File: config.mk
export PLATFORM = ihp-sg13g2
export DESIGN_NAME = geri_yaz_hakem
export DESIGN_NICKNAME = d
export VERILOG_FILES = /design/src/rtl/geri_yaz_hakem.sv
export SDC_FILE = /design/constraint.sdc
export NUM_CORES = 1
export LEC_CHECK = 0
export ABC_AREA = 1
export BUFFER_PORTS_ARGS = -buffer_cell sg13g2_buf_2
export CORE_MARGIN = 25
export CORE_UTILIZATION = 37
export DETAILED_ROUTE_END_ITERATION = 8
export PLACE_DENSITY_LB_ADDON = 0.08
export SYNTH_ARGS = -nofsm -noshare
export SYNTH_HDL_FRONTEND = slang
export SYNTH_SLANG_ARGS = --single-unit
File: constraint.sdc
create_clock -name clk_i -period 4.06 [get_ports clk_i]
set_clock_uncertainty 0.1 [all_clocks]
set_input_delay 0.203 -clock clk_i [delete_from_list [all_inputs] [get_ports clk_i]]
set_output_delay 0.203 -clock clk_i [all_outputs]
set_load 0.02 [all_outputs]
File: src/rtl/geri_yaz_hakem.sv
// geri_yaz_hakem: round-robin arbiter for the single integer register-file
// write port. Several execution-unit result sources compete for the port.
// Each cycle this block picks at most one winner and registers its result
// onto the write port. Writes to x0 are accepted but not performed.
// A saturating counter records how many cycles had contention.
module geri_yaz_hakem #(
    parameter int ISTEKCI_SAYISI = 3,
    parameter int VERI_BIT       = 32,
    parameter int YAZMAC_BIT     = 5,
    parameter int UOP_TAG_BIT    = 6
) (
    input  logic                                  clk_i,
    input  logic                                  rstn_i,
    input  logic [ISTEKCI_SAYISI-1:0]             ist_gecerli_i,
    input  logic [ISTEKCI_SAYISI*VERI_BIT-1:0]    ist_veri_i,
    input  logic [ISTEKCI_SAYISI*YAZMAC_BIT-1:0]  ist_adres_i,
    input  logic [ISTEKCI_SAYISI*UOP_TAG_BIT-1:0] ist_etiket_i,
    output logic [ISTEKCI_SAYISI-1:0]             ist_hazir_o,
    input  logic                                  bosalt_i,
    output logic [VERI_BIT-1:0]                   yo_veri_o,
    output logic [YAZMAC_BIT-1:0]                 yo_adres_o,
    output logic [UOP_TAG_BIT-1:0]                yo_etiket_o,
    output logic                                  yo_gecerli_o,
    output logic [31:0]                           cakisma_sayisi_o
);

    localparam int N  = ISTEKCI_SAYISI;
    localparam int IW = $clog2(N);

    typedef logic [IW-1:0] idx_t;

    idx_t                   oncelik_r;
    idx_t                   kazanan;
    logic                   aktarim;
    logic [N-1:0]           hazir;
    logic [IW:0]            aday;
    idx_t                   sonraki_oncelik;
    logic [VERI_BIT-1:0]    kazanan_veri;
    logic [YAZMAC_BIT-1:0]  kazanan_adres;
    logic [UOP_TAG_BIT-1:0] kazanan_etiket;
    logic                   cakisma_var;

    logic [VERI_BIT-1:0]    yo_veri_r;
    logic [YAZMAC_BIT-1:0]  yo_adres_r;
    logic [UOP_TAG_BIT-1:0] yo_etiket_r;
    logic                   yo_gecerli_r;
    logic [31:0]            cakisma_r;

    // Scan requesters from the priority pointer upward with wrap and pick the first valid one.
    always_comb begin
        // NOTE: every variable gets a default before the scan so no path leaves it unassigned (no latch).
        hazir   = '0;
        kazanan = '0;
        aktarim = 1'b0;
        aday    = '0;
        for (int k = 0; k < N; k++) begin
            aday = {1'b0, oncelik_r} + (IW+1)'(k);
            if (aday >= (IW+1)'(N)) begin
                aday = aday - (IW+1)'(N);
            end
            if (!aktarim && ist_gecerli_i[aday[IW-1:0]]) begin
                aktarim = 1'b1;
                kazanan = aday[IW-1:0];
            end
        end
        // A flush suppresses the grant. The pointer therefore stays where it was.
        if (bosalt_i) begin
            aktarim = 1'b0;
        end
        if (aktarim) begin
            hazir[kazanan] = 1'b1;
        end
    end

    // While reset is held, no requester may believe it was accepted.
    assign ist_hazir_o = rstn_i ? hazir : '0;

    assign kazanan_veri    = ist_veri_i[int'(kazanan)*VERI_BIT +: VERI_BIT];
    assign kazanan_adres   = ist_adres_i[int'(kazanan)*YAZMAC_BIT +: YAZMAC_BIT];
    assign kazanan_etiket  = ist_etiket_i[int'(kazanan)*UOP_TAG_BIT +: UOP_TAG_BIT];
    assign sonraki_oncelik = (kazanan == idx_t'(N-1)) ? '0 : kazanan + idx_t'(1);

    // Contention means at least two valid bits are set. Clearing the lowest set bit then leaves something.
    assign cakisma_var = ((ist_gecerli_i & (ist_gecerli_i - N'(1))) != '0) && !bosalt_i;

    // Register the winning result. Advance the pointer past the winner. Count contention cycles.
    always_ff @(posedge clk_i or negedge rstn_i) begin
        if (!rstn_i) begin
            oncelik_r    <= '0;
            yo_veri_r    <= '0;
            yo_adres_r   <= '0;
            yo_etiket_r  <= '0;
            yo_gecerli_r <= 1'b0;
            cakisma_r    <= '0;
        end else begin
            // NOTE: non-blocking assignments so every register samples pre-edge values.
            if (aktarim) begin
                yo_veri_r    <= kazanan_veri;
                yo_adres_r   <= kazanan_adres;
                yo_etiket_r  <= kazanan_etiket;
                yo_gecerli_r <= (kazanan_adres != '0);
                oncelik_r    <= sonraki_oncelik;
            end else begin
                yo_gecerli_r <= 1'b0;
            end
            if (cakisma_var && (cakisma_r != '1)) begin
                cakisma_r <= cakisma_r + 32'd1;
            end
        end
    end

    assign yo_veri_o        = yo_veri_r;
    assign yo_adres_o       = yo_adres_r;
    assign yo_etiket_o      = yo_etiket_r;
    assign yo_gecerli_o     = yo_gecerli_r;
    assign cakisma_sayisi_o = cakisma_r;

endmodule
; Word level (Yosys, flattened, before mapping)
; Index checks and enable logic that the tools add are counted.
[word_totals]
ff_bits = 78
inputBits = 135
output_inout_bits = 79
elab_cells = 62
[classes]
add_sub_neg = 8
mul = 2
order_cmp = 8
n_eq_ne = 2
n_shift = 3
mux = 22
bitwise = 1
n_reduce_logical = 10
[ops]
columns = op, n
row1 = $shiftx 96x8->32, 1
row2 = $add 32x1->32 const B, 1
row3 = $ne 32x32->1 const B, 1
row4 = $shiftx 18x6->6, 1
row5 = $shiftx 15x6->5, 1
row6 = $mux 2, 7
row7 = $lt 2x3->1 const B, 4
row8 = $mux 1, 9
row9 = $bmux 1 s2, 3
row10 = $ge 3x2->1 const B, 2
row11 = $mux 3, 2
row12 = $sub 2x2->2 const B, 3
row13 = $logic_and 1x1->1, 5
row14 = $mul 2x3->5 const B, 1
row15 = $reduce_bool 5->1, 1
row16 = $mul 2x2->4 const B, 1
row17 = $add 2x1->3 const B, 1
row18 = $add 2x2->3 const B, 1
row19 = $and 3x3->3, 1
row20 = $logic_not 1->1, 3
row21 = $reduce_bool 3->1, 1
row22 = $sub 3x1->3 const B, 1
row23 = $add 2x1->2 const B, 1
row24 = $demux 1 s2, 1
row25 = other kinds (3), 3

; Logic depth before layout (Yosys ltp)
; Gate-level depths: netlist (run 1).
[depth]
word_depth = 17
ltp_mapped = 15
depth_no_buf = 14

; Worst setup path after synthesis (run 1)
; No wires, ideal clock.
[synth_path]
path_kind = register to register
startpoint = register cakisma_r[0], in the netlist cakisma_sayisi_o[0]
endpoint = register cakisma_r[12], in the netlist cakisma_sayisi_o[12]
setup_time_ns = 0.128
arrival_ns = 1.657
required_time_ns = 3.832
setup_slack_ns = 2.176
stages_incl_launch_ff = 16
path_buffers = 2
period_less_slack_ns = 1.884
cell_sequence = dfrbpq_1 > nand2_2 > nor3_2 > nand4_1 > nor3_2 > nand2_1 > nor3_1 > and2_1 > nand3_1 > nor2_1 > nor2_1 > buf_2 > inv_1 > buf_4 > nand2_1 > o21ai_1
[synth_between]
elab_chain_len = 2
word_cells_on_any_way = 3
cone_classes = 1 x add/sub / 1 x eq/ne / 1 x reduce/logical
[synth_rtl]
columns = item, line
row1 = start: declaration, 47  ; logic [31:0] cakisma_r;
row2 = start signal: assignment, 107  ; cakisma_r <= cakisma_r + 32'd1;
row3 = branches (longest 2 deep; another with $add 32x1->32), n/a
; Several ways; the timed one is not identified.
; A chain may end at the register's enable or synchronous reset.

; Worst setup path after layout (run 1)
[layout_path]
startpoint = register oncelik_r[0]
endpoint = register yo_veri_r[13], in the netlist yo_veri_o[13]
[layout_between]
elab_chain_len = 12
word_cells_on_any_way = 29
cone_classes = 5 x add/sub / 3 x order compare / 1 x shift / 16 x mux / 4 x reduce/logical
[layout_rtl]
columns = item, line
row1 = start: declaration, 32  ; idx_t oncelik_r;
row2 = start signal: assignment, 102  ; oncelik_r <= sonraki_oncelik;
row3 = branches (longest 12 deep; another with $add 2x1->3), n/a
row4 = end signal: assignment, 98  ; yo_veri_r <= kazanan_veri;
row5 = end: declaration, 43  ; logic [VERI_BIT-1:0] yo_veri_r;
; Several ways; the timed one is not identified. The select of a mux whose other input is x is not followed.

==> run summary, run 1 <==
Synth Warn # = 1
first-pass GRT wire length = 34.9 mm
n_taps = 0
Post-CTS Setup Repair Bufs = 0
syn_nets = 715
Overflow after GRT = 0
proportion of layout cells with a drive suffix above 1 = 0.285
fin crit period = 2420 ps
number of buffers added on ports = 213
Worst slew margin = 0.905
Crit. End Element = register
worst hold slack = 24.4 ps
pins over their fanout limit = 1
drt first pass iters = 4
routability cong. = 0.590
startpoint type of the worst setup path = register
Non-Filler Instances = 839
number of global-route vias before repair = 4,806
Die W = 197 um
# clock sinks = 78
cell area after synthesis = 8000 sq um
Ports = 214
CTS buffer count = 17
RSZ-0062 raised after global routing = false
Util after Layout = 0.519
Metal4 Routed Length = 431 um
# DRC = 0
vias per cell = 5.44
worst path cell trace = inv_1 > nor2_1 > nor2_1 > nand2_1 > o21ai_1 > nand3b_1 > nand2b_1 > nand2_1 > nor2_2 > inv_1 > buf_1 > buf_1 > buf_1 > buf_1 > nor2_1 > o21ai_1
root buffer cell = buf_8
Seq cells post-synth = 78
H-tree Lvls = 4
Post-CTS Hold Buffers = 4
CP Max Fanout = 8
Critical Path RT = 4120 ps
Post-Synthesis Cells = 580
Leak = 696 nW
failing checks = max-fanout violations
CTS clk-pin slew, worst paths = 30 ps
final setup vio count = 0
PnR worst setup slack = 1640 ps
area of the multi-input gates = 3550 sq um
Max Cap Viol = 0
largest net degree at the start of global routing = 17
Max Root-Sink Buffers = 2
outcome = complete, but fails checks
Setup TNS = 0 ps
PwrDens = 323 nW/um^2
DR top layer = Metal4
max incr delay on CP = 200 ps
Worst Hold Class = input pin to register
initial antenna violation count = 0
final hold vios = 0
die area = 38,800 sq um
vias = 4,564
Filler cells = 1,269
sequential cell area = 3820 sq um
Total GRT Usage = 0.0811
Final Max Slew Viols = 0
Avg Cell Area, Syn = 13.8 sq um
Peak VDD IR = 4.27 mV
Avg WL per Cell = 28.1 um
CP most frequent cell = buf_1
Yosys cell types = 26
part of the Yosys area used for sequential elements = 0.478
FMAX = 413 MHz
WP data arrival = 2480 ps
CTS tree = done
dpl cells = 816
CP Class = register to register
Vert. Die Dim = 197 um
Worst-Margin Slew = 238 ps
Initial Util = 0.381
Final Cycle Share = 0.596
nets = 974
Routed Antenna Nets = 0
row count = 38
post-detail-place hpwl = 20.0 mm
Clock Latency Late Sink = 290 ps
routed wl Metal3 = 10.9 mm
dpl ws = 1640 ps
final wirelength = 23.6 mm
post-CTS sizing = 0
P&R area growth vs syn = 36.3%
Core Area = 21,000 sq um
Max stage delay cell, worst path = dfrbpq_1
Metal2 WL = 12.2 mm
DR iter-0 viols = 201
ANT cells = 0
-- path summary, 6_finish.rpt --
path | from | to | slack [ps] | depth (start not counted)
max in group asynchronous | rstn_i | cakisma_sayisi_o[0] | 2730 | 6
setup reg to reg | oncelik_r[0] | yo_veri_o[13] | 1640 | 16
setup / recovery | oncelik_r[0] | yo_veri_o[13] | 1640 | 16
hold reg to reg | yo_veri_o[26] | yo_veri_o[26] | 190 | 2
min in group asynchronous | rstn_i | yo_adres_o[2] | 220 | 2
hold / removal | ist_veri_i[5] | yo_veri_o[5] | 20 | 3
-- power by group --
| group | switching, mW | internal [mW] |
|---|---|---|
| clock network | 0.251 | 0.590 |
| logic | 0.713 | 0.409 |
| registers | 0.123 | 1.43 |
| total | 1.09 | 2.43 |
-- critical path, delay by kind of cell (launching register included) --
family                 cells  cell delay, ps
AOI/OAI and AO/OA          2             150
buffers and inverters      6             900
DFF                        1             200
and+or+nand+nor            8             960
-- registers in the layout, summed over array words and instances, names as in the netlist --
register          flops
oncelik_r             2
yo_adres_o            5
cakisma_sayisi_o     32
yo_etiket_o           6
yo_veri_o            32
yo_gecerli_o          1
-- logic make-up after synthesis --
group,share of synthesized area
xor gates and xnor gates,0.0345
and+or+nand+nor,0.248
AOI/OAI and AO/OA,0.159
muxes,0.00227
DFF,0.478
buffers and inverters,0.0787
-- synth_stat cells --
cell type  number  share of area
mux2_1          1         0.0023
and2_1          2         0.0023
nand3b_1        3         0.0048
buf_1          21          0.019
nor2_1         62          0.056
xnor2_1        16          0.029
inv_1          74          0.050
nor3_1         11          0.012
o21ai_1        93           0.11
buf_4           1         0.0018
inv_2           2         0.0018
nor3_2          3         0.0061
nand2_2         2         0.0027
nand3_1        30          0.034
nand2_1        84          0.076
nand2b_1       40          0.045
a22oi_1        10          0.014
dfrbpq_1       78           0.48
a221oi_1        3         0.0054
nand4_1         3         0.0041
a21o_1          1         0.0016
buf_2           5         0.0057
nor2b_1         1         0.0011
xor2_1          3         0.0054
nor2_2          2         0.0027
a21oi_1        29          0.033
-- placed cells by master, fill, tap and decap left out --
cell type and count:
nand4_1 3, nand3b_1 3, dfrbpq_1 78, nor2_1 62, o21ai_1 93, nor2_2 2
nor3_1 11, and2_1 2, nand3_1 30, a221oi_1 3, a22oi_1 10, a21oi_1 29
a21o_1 1, nand2_2 2, buf_16 16, xor2_1 3, xnor2_1 16, nand2b_1 40
nand2_1 84, buf_8 1, inv_1 76, dlygate4sd3_1 4, nor2b_1 1, nor3_2 3
inv_2 2, buf_2 213, buf_1 50, mux2_1 1
-- stage by stage --
stage	power, mW	instance area (sq um)
finish	3.52	10900
detailed placement	2.70	10100
global route	3.73	10900
CTS	3.56	10900
floorplan	2.19	8000
global placement	2.68	10100
-- area by class of cell --
| type | count | area share |
|---|---|---|
| clock inverters | 2 | 0.000998 |
| clock buffers | 17 | 0.0687 |
| multi-input cells | 399 | 0.325 |
| flip-flops and latches | 78 | 0.350 |
| repair buffers | 267 | 0.216 |
| inverters | 76 | 0.0383 |
-- metal layers --
layer / track usage / vias up
Metal1: - / 2455
Metal3: 0.134 / 74
Metal5: 0 / -
Metal2: 0.196 / 2035
Metal4: 0.00159 / 0
(Power assumes the default switching activity.)
==> run 2: changes to the inputs <==
Settings changed: ABC_AREA 1 to 0.
Clock period 4.06 ns to 2.5 ns, I/O delays scaled along.
==> run 2 against run 1 <==
The run still ends with max-fanout violations unresolved. Combinational power is 34% lower. Clock power rose by 63%. Die area fell by 3.7%. Critical path type unchanged. Largest power group unchanged. Highest routed layer unchanged. Setup slack worse by 1300 ps. Routed wire length down 2.8%. Non-clock buffer count up 40. Critical path depth shrank 6. Via count is 4.0% lower. Largest cell class unchanged. Synthesized area decreased by 5.0%. Final cell count decreased by 8.0%. Synthesized cell count down 17%. Register-to-register slack got worse by 1300 ps.
==> run summary, run 2 <==
outcome = complete, but fails checks
failing checks = max-fanout violations
Critical Path RT = 2570 ps
final wirelength = 22.9 mm
most frequent cells in the layout = 217 x buf_2, 132 x nor2_1, 78 x dfrbpq_1
Vert. Die Dim = 193 um
share of the synthesized area in the top cell type = 0.503
Worst-Margin Slew = 414 ps
DR iter-0 viols = 209
syn_nets = 615
number of buffers added on ports = 213
Clock Latency Late Sink = 290 ps
cell taking the most area after synthesis = dfrbpq_1
post-detail-place hpwl = 18.8 mm
n_taps = 0
Avg Cell Area, Syn = 15.8 sq um
most common cell after layout, fill and taps aside = buf_2
top-count cell post-synth = nor2_1
Sw Ratio = 0.215
worst path cell trace = nand3b_1 > nand3_1 > and2_1 > buf_2 > buf_2 > buf_1 > nor2_1 > nor4_1 > dlygate4sd3_1 > a21o_1
Worst slew margin = 0.835
P&R area growth vs syn = 46.8%
H-tree Lvls = 4
CP most frequent cell = buf_2
startpoint type of the worst setup path = register
ANT cells = 0
Overflow after GRT = 0
max incr delay on CP = 410 ps
Pint = 3.22 mW
WP data arrival = 2240 ps
Max Root-Sink Buffers = 2
Setup TNS = 0 ps
drt first pass iters = 4
post-CTS sizing = 0
Reg power frac = 0.487
nets = 907
row count = 37
Psw = 0.886 mW
final hold vios = 0
PwrDens = 368 nW/um^2
# clock sinks = 78
Seq cells post-synth = 78
CTS tree = done
proportion of layout cells with a drive suffix above 1 = 0.311
# DRC = 0
Comb power frac = 0.179
routability cong. = 0.627
Synth Warn # = 1
RSZ-0062 raised after global routing = false
Final Cycle Share = 0.865
Leak = 629 nW
root buffer cell = buf_8
Clock Power Share = 0.334
CP Class = register to register
Max stage delay cell, worst path = dlygate4sd3_1
Yosys cell types = 32
Filler cells = 1,127
number of global-route vias before repair = 4,569
CTS clk-pin slew, worst paths = 30 ps
final setup vio count = 0
Worst Hold Class = input pin to register
cell area after synthesis = 7600 sq um
Crit. End Element = register
vias per cell = 5.67
Initial Util = 0.381
FMAX = 462 MHz
Post-Synthesis Cells = 480
dominant cells by area after synthesis = dfrbpq_1 50%, nor2_1 13%, a21o_1 6.7%, nor4_1 5.4%, xnor2_1 3.2%
Tot Pwr = 4.11 mW
fin crit period = 2160 ps
largest net degree at the start of global routing = 17
CTS buffer count = 17
Ports = 214
main flop type after synthesis = dfrbpq_1
first-pass GRT wire length = 33.4 mm
die area = 37,400 sq um
CP Buf/Inv Count = 4
Avg WL per Cell = 29.7 um
initial antenna violation count = 0
Core Area = 19,900 sq um
CP Max Fanout = 8
Max Cap Viol = 0
Top delay family on crit path = buffers and inverters
part of the Yosys area used for sequential elements = 0.503
Peak VDD IR = 13.4 mV
top cells by count, synth = 132 x nor2_1, 78 x dfrbpq_1, 40 x a21o_1
vias = 4,380
Final Max Slew Viols = 0
pins over their fanout limit = 1
Die W = 193 um
Routed Antenna Nets = 0
Total GRT Usage = 0.0807
-- run 2: cell types whose count changed after synthesis, sizes merged, moves of 39 or more --
cell,previous run,this run
a21o,1,40
inv,76,20
nand2,86,28
nor2,64,133
nor4,0,40
o21ai,93,11
-- run 2: worst paths after layout --
check                                    start              endpoint  depth (start not counted)  slack [ps]
worst max-delay path              oncelik_r[1]         yo_veri_o[23]                         10         340
worst min-delay path            ist_veri_i[60]         yo_veri_o[28]                          4           4
worst max register to register    oncelik_r[1]         yo_veri_o[23]                         10         340
worst min register to register   yo_adres_o[0]         yo_adres_o[0]                          2         180
max in group asynchronous               rstn_i        yo_etiket_o[3]                          5        1190
min in group asynchronous               rstn_i  cakisma_sayisi_o[23]                          2         350
-- run 2: layout make-up --
class | instances | area (sq um) | area share
multi-input cells | 348 | 3380 | 0.303
flip-flops and latches | 78 | 3820 | 0.342
repair buffers | 307 | 3090 | 0.277
clock inverters | 2 | 10.9 | 0.000975
inverters | 20 | 109 | 0.00975
clock buffers | 17 | 749 | 0.0671
-- run 2: worst min-delay path, stage by stage --
cell and delay, ps:
buf_2 60, nor2_1 60, nor4_1 40, a21o_1 70
-- run 2: layer usage --
metal   share of wire  track usage  routed length (um)
Metal5              0            0                   0
Metal3           0.44        0.126               10100
Metal2           0.54        0.205               12400
Metal4          0.019            0                 439
-- run 2: cells by family after synthesis --
| family | share of synthesized area |
|---|---|
| buffers and inverters | 0.0532 |
| XOR/XNOR | 0.0382 |
| AO/OA/AOI/OAI | 0.110 |
| AND/OR/NAND/NOR | 0.279 |
| multiplexers | 0.0167 |
| flip-flops | 0.503 |
-- run 2: power groups by stage --
stage | clock network [mW] | logic [mW] | registers [mW]
floorplan | 0 | 0.250 | 2.10
global placement | 0 | 0.670 | 2.01
detailed placement | 0 | 0.676 | 2.02
CTS | 1.40 | 0.747 | 2.00
global route | 1.45 | 0.808 | 2.02
finish | 1.37 | 0.738 | 2.00
-- run 2: metrics by stage --
stage | cell area, sq um | util | cells | worst slack, ps | hold slack (ps)
after floorplan | 7600 | - | 480 | 1020 | 122
final | 11200 | 0.560 | 772 | 337 | 4.30
after detailed placement | 9550 | 0.479 | 701 | 628 | 177
after CTS | 11200 | 0.560 | 772 | 347 | 0.0287
after global routing | 11200 | 0.560 | 772 | 145 | 1.04
after global placement | 9550 | 0.479 | 701 | 703 | 178
-- run 2: repair_timing --
item,in CTS,in global routing
setup buffers,0,0
hold endpoints to repair,37,0
hold buffers,52,0
==> run 3: changes to the inputs <==
Settings changed: BUFFER_PORTS_ARGS -buffer_cell sg13g2_buf_2 to -buffer_cell sg13g2_buf_1.
==> run 3 against run 2 <==
The flow still finishes with violations (max-fanout violations). Global-route usage down 0.093 points. Critical path depth did not move. Routed wire length fell by 1.2%. Utilization is 1.9 points lower. Count of clock-buffer cells in the layout is the same. Worst hold slack improved by 6.0 ps.
==> run summary, run 3 (same netlist as run 2, synthesis figures left out) <==
Worst-Margin Slew = 431 ps
CTS clk-pin slew, worst paths = 30 ps
Die W = 193 um
Finished Cell Area = 10,800 sq um
proportion of layout cells with a drive suffix above 1 = 0.0349
sequential cell area = 3820 sq um
final hold vios = 0
Metal4 usage = 0.00109
Vert. Die Dim = 193 um
final setup vio count = 0
most frequent cells in the layout = 253 x buf_1, 132 x nor2_1, 78 x dfrbpq_1
WP data arrival = 2250 ps
RSZ-0062 raised after global routing = false
Post-CTS Setup Repair Bufs = 0
CP Class = register to register
P&R area growth vs syn = 41.8%
worst reg2reg path depth = 10
drt first pass iters = 4
Util after Layout = 0.541
Max stage delay cell, worst path = dlygate4sd3_1
Leak = 640 nW
Worst Min Path Start = ist_veri_i[51]
vias = 4,316
# clock sinks = 78
Core Area = 19,900 sq um
number of buffers added on ports = 213
root buffer cell = buf_8
DR iter-0 viols = 244
CTS buffer count = 17
# DRC = 0
GR Metal2 Demand/Resource = 0.197
first-pass GRT wire length = 32.9 mm
nets = 908
initial antenna violation count = 0
Initial Util = 0.381
outcome = complete, but fails checks
Worst slew margin = 0.828
most common cell after layout, fill and taps aside = buf_1
final wirelength = 22.6 mm
Reg power frac = 0.494
Avg WL per Cell = 29.3 um
Tot Pwr = 4.05 mW
ANT cells = 0
pins over their fanout limit = 1
fin crit period = 2180 ps
CP Max Fanout = 8
Overflow after GRT = 0
vias per cell = 5.58
Hold Crit Depth = 4
Sw Ratio = 0.217
Comb power frac = 0.168
Clock Latency Late Sink = 290 ps
Clock Power Share = 0.338
Setup TNS = 0 ps
die area = 37,400 sq um
largest net degree at the start of global routing = 17
Pint = 3.17 mW
startpoint type of the worst setup path = register
placed cell area = 9180 sq um
Max Root-Sink Buffers = 2
worst path cell trace = nand2b_1 > a21oi_1 > o21ai_1 > buf_4 > buf_2 > buf_1 > nor2_1 > nor4_1 > dlygate4sd3_1 > a21o_1
n_taps = 0
failing checks = max-fanout violations
FF-to-FF End = yo_veri_o[25]
PwrDens = 375 nW/um^2
GRT busiest layer = Metal2
Hold EP = yo_veri_o[19]
Critical Path RT = 2570 ps
Filler cells = 1,131
row count = 37
H-tree Lvls = 4
routability cong. = 0.632
Peak VDD IR = 11.3 mV
Crit. End Element = register
FF-to-FF Start = oncelik_r[1]
max incr delay on CP = 430 ps
Final Cycle Share = 0.872
Worst Hold Class = input pin to register
Max Cap Viol = 0
routing usage on Metal3 = 0.128
Psw = 0.880 mW
CTS tree = done
area of the multi-input gates = 3380 sq um
r2r setup slk = 320 ps
number of global-route vias before repair = 4,522
FMAX = 459 MHz
post-detail-place hpwl = 18.6 mm
Total GRT Usage = 0.0798
Ports = 214
Final Max Slew Viols = 0
Routed Antenna Nets = 0
==> run 3: changes by cell type in the layout (fill, tap and decap cells not counted), sizes merged <==
cell,change
dlygate4sd3,-1
buf,+2
==> run 3: power groups by stage <==
stage	clock, mW	combinational [mW]	sequential, mW
final	1.37	0.679	2.00
after global placement	0	0.617	2.01
after CTS	1.40	0.688	2.00
after global routing	1.44	0.751	2.02
after floorplan	0	0.250	2.10
after detailed placement	0	0.620	2.01
==> run 3: metal layers <==
metal / wire length [um] / vias to the layer above
Metal5: 0 / -
Metal4: 296 / 0
Metal3: 10100 / 68
Metal2: 12300 / 1974
Metal1: - / 2274
==> run 3: worst max-delay path by stage <==
stage / from / to / slack [ps] / cells past startpoint
after global placement: ist_gecerli_i[0] / yo_veri_o[23] / 780 / 10
after global routing: oncelik_r[1] / yo_veri_o[25] / 140 / 10
after CTS: oncelik_r[1] / yo_veri_o[23] / 390 / 10
after detailed placement: ist_gecerli_i[2] / yo_veri_o[26] / 710 / 10
final: oncelik_r[1] / yo_veri_o[25] / 320 / 10
after floorplan: cakisma_sayisi_o[2] / cakisma_sayisi_o[20] / 1020 / 7
==> run 3: metrics by stage <==
stage,cells,setup WS [ps],hold slack [ps]
final,773,319,10.3
after CTS,772,394,0.0437
after detailed placement,703,713,181
after global placement,703,785,172
after floorplan,480,1020,122
after global routing,773,140,2.30
==> run 3: layout make-up <==
class	instances	share of cell area
Sequential cell	78	0.355
Multi-Input combinational cell	348	0.313
Timing Repair Buffer	308	0.252
Clock buffer	17	0.0695
Inverter	20	0.0101
Clock inverter	2	0.00101
==> run 3: critical path, delay by kind of cell (launching register included) <==
family / cells / cell delay (ps)
flops: 1 / 250
compound gates: 3 / 460
buf+inv: 4 / 920
simple gates: 3 / 330
==> run 3: timing repair <==
action | CTS | global route
endpoints found under the setup margin | 0 | 0
hold buffers | 50 | 1
gates resized for setup | 0 | 0
endpoints found under the hold margin | 31 | 1
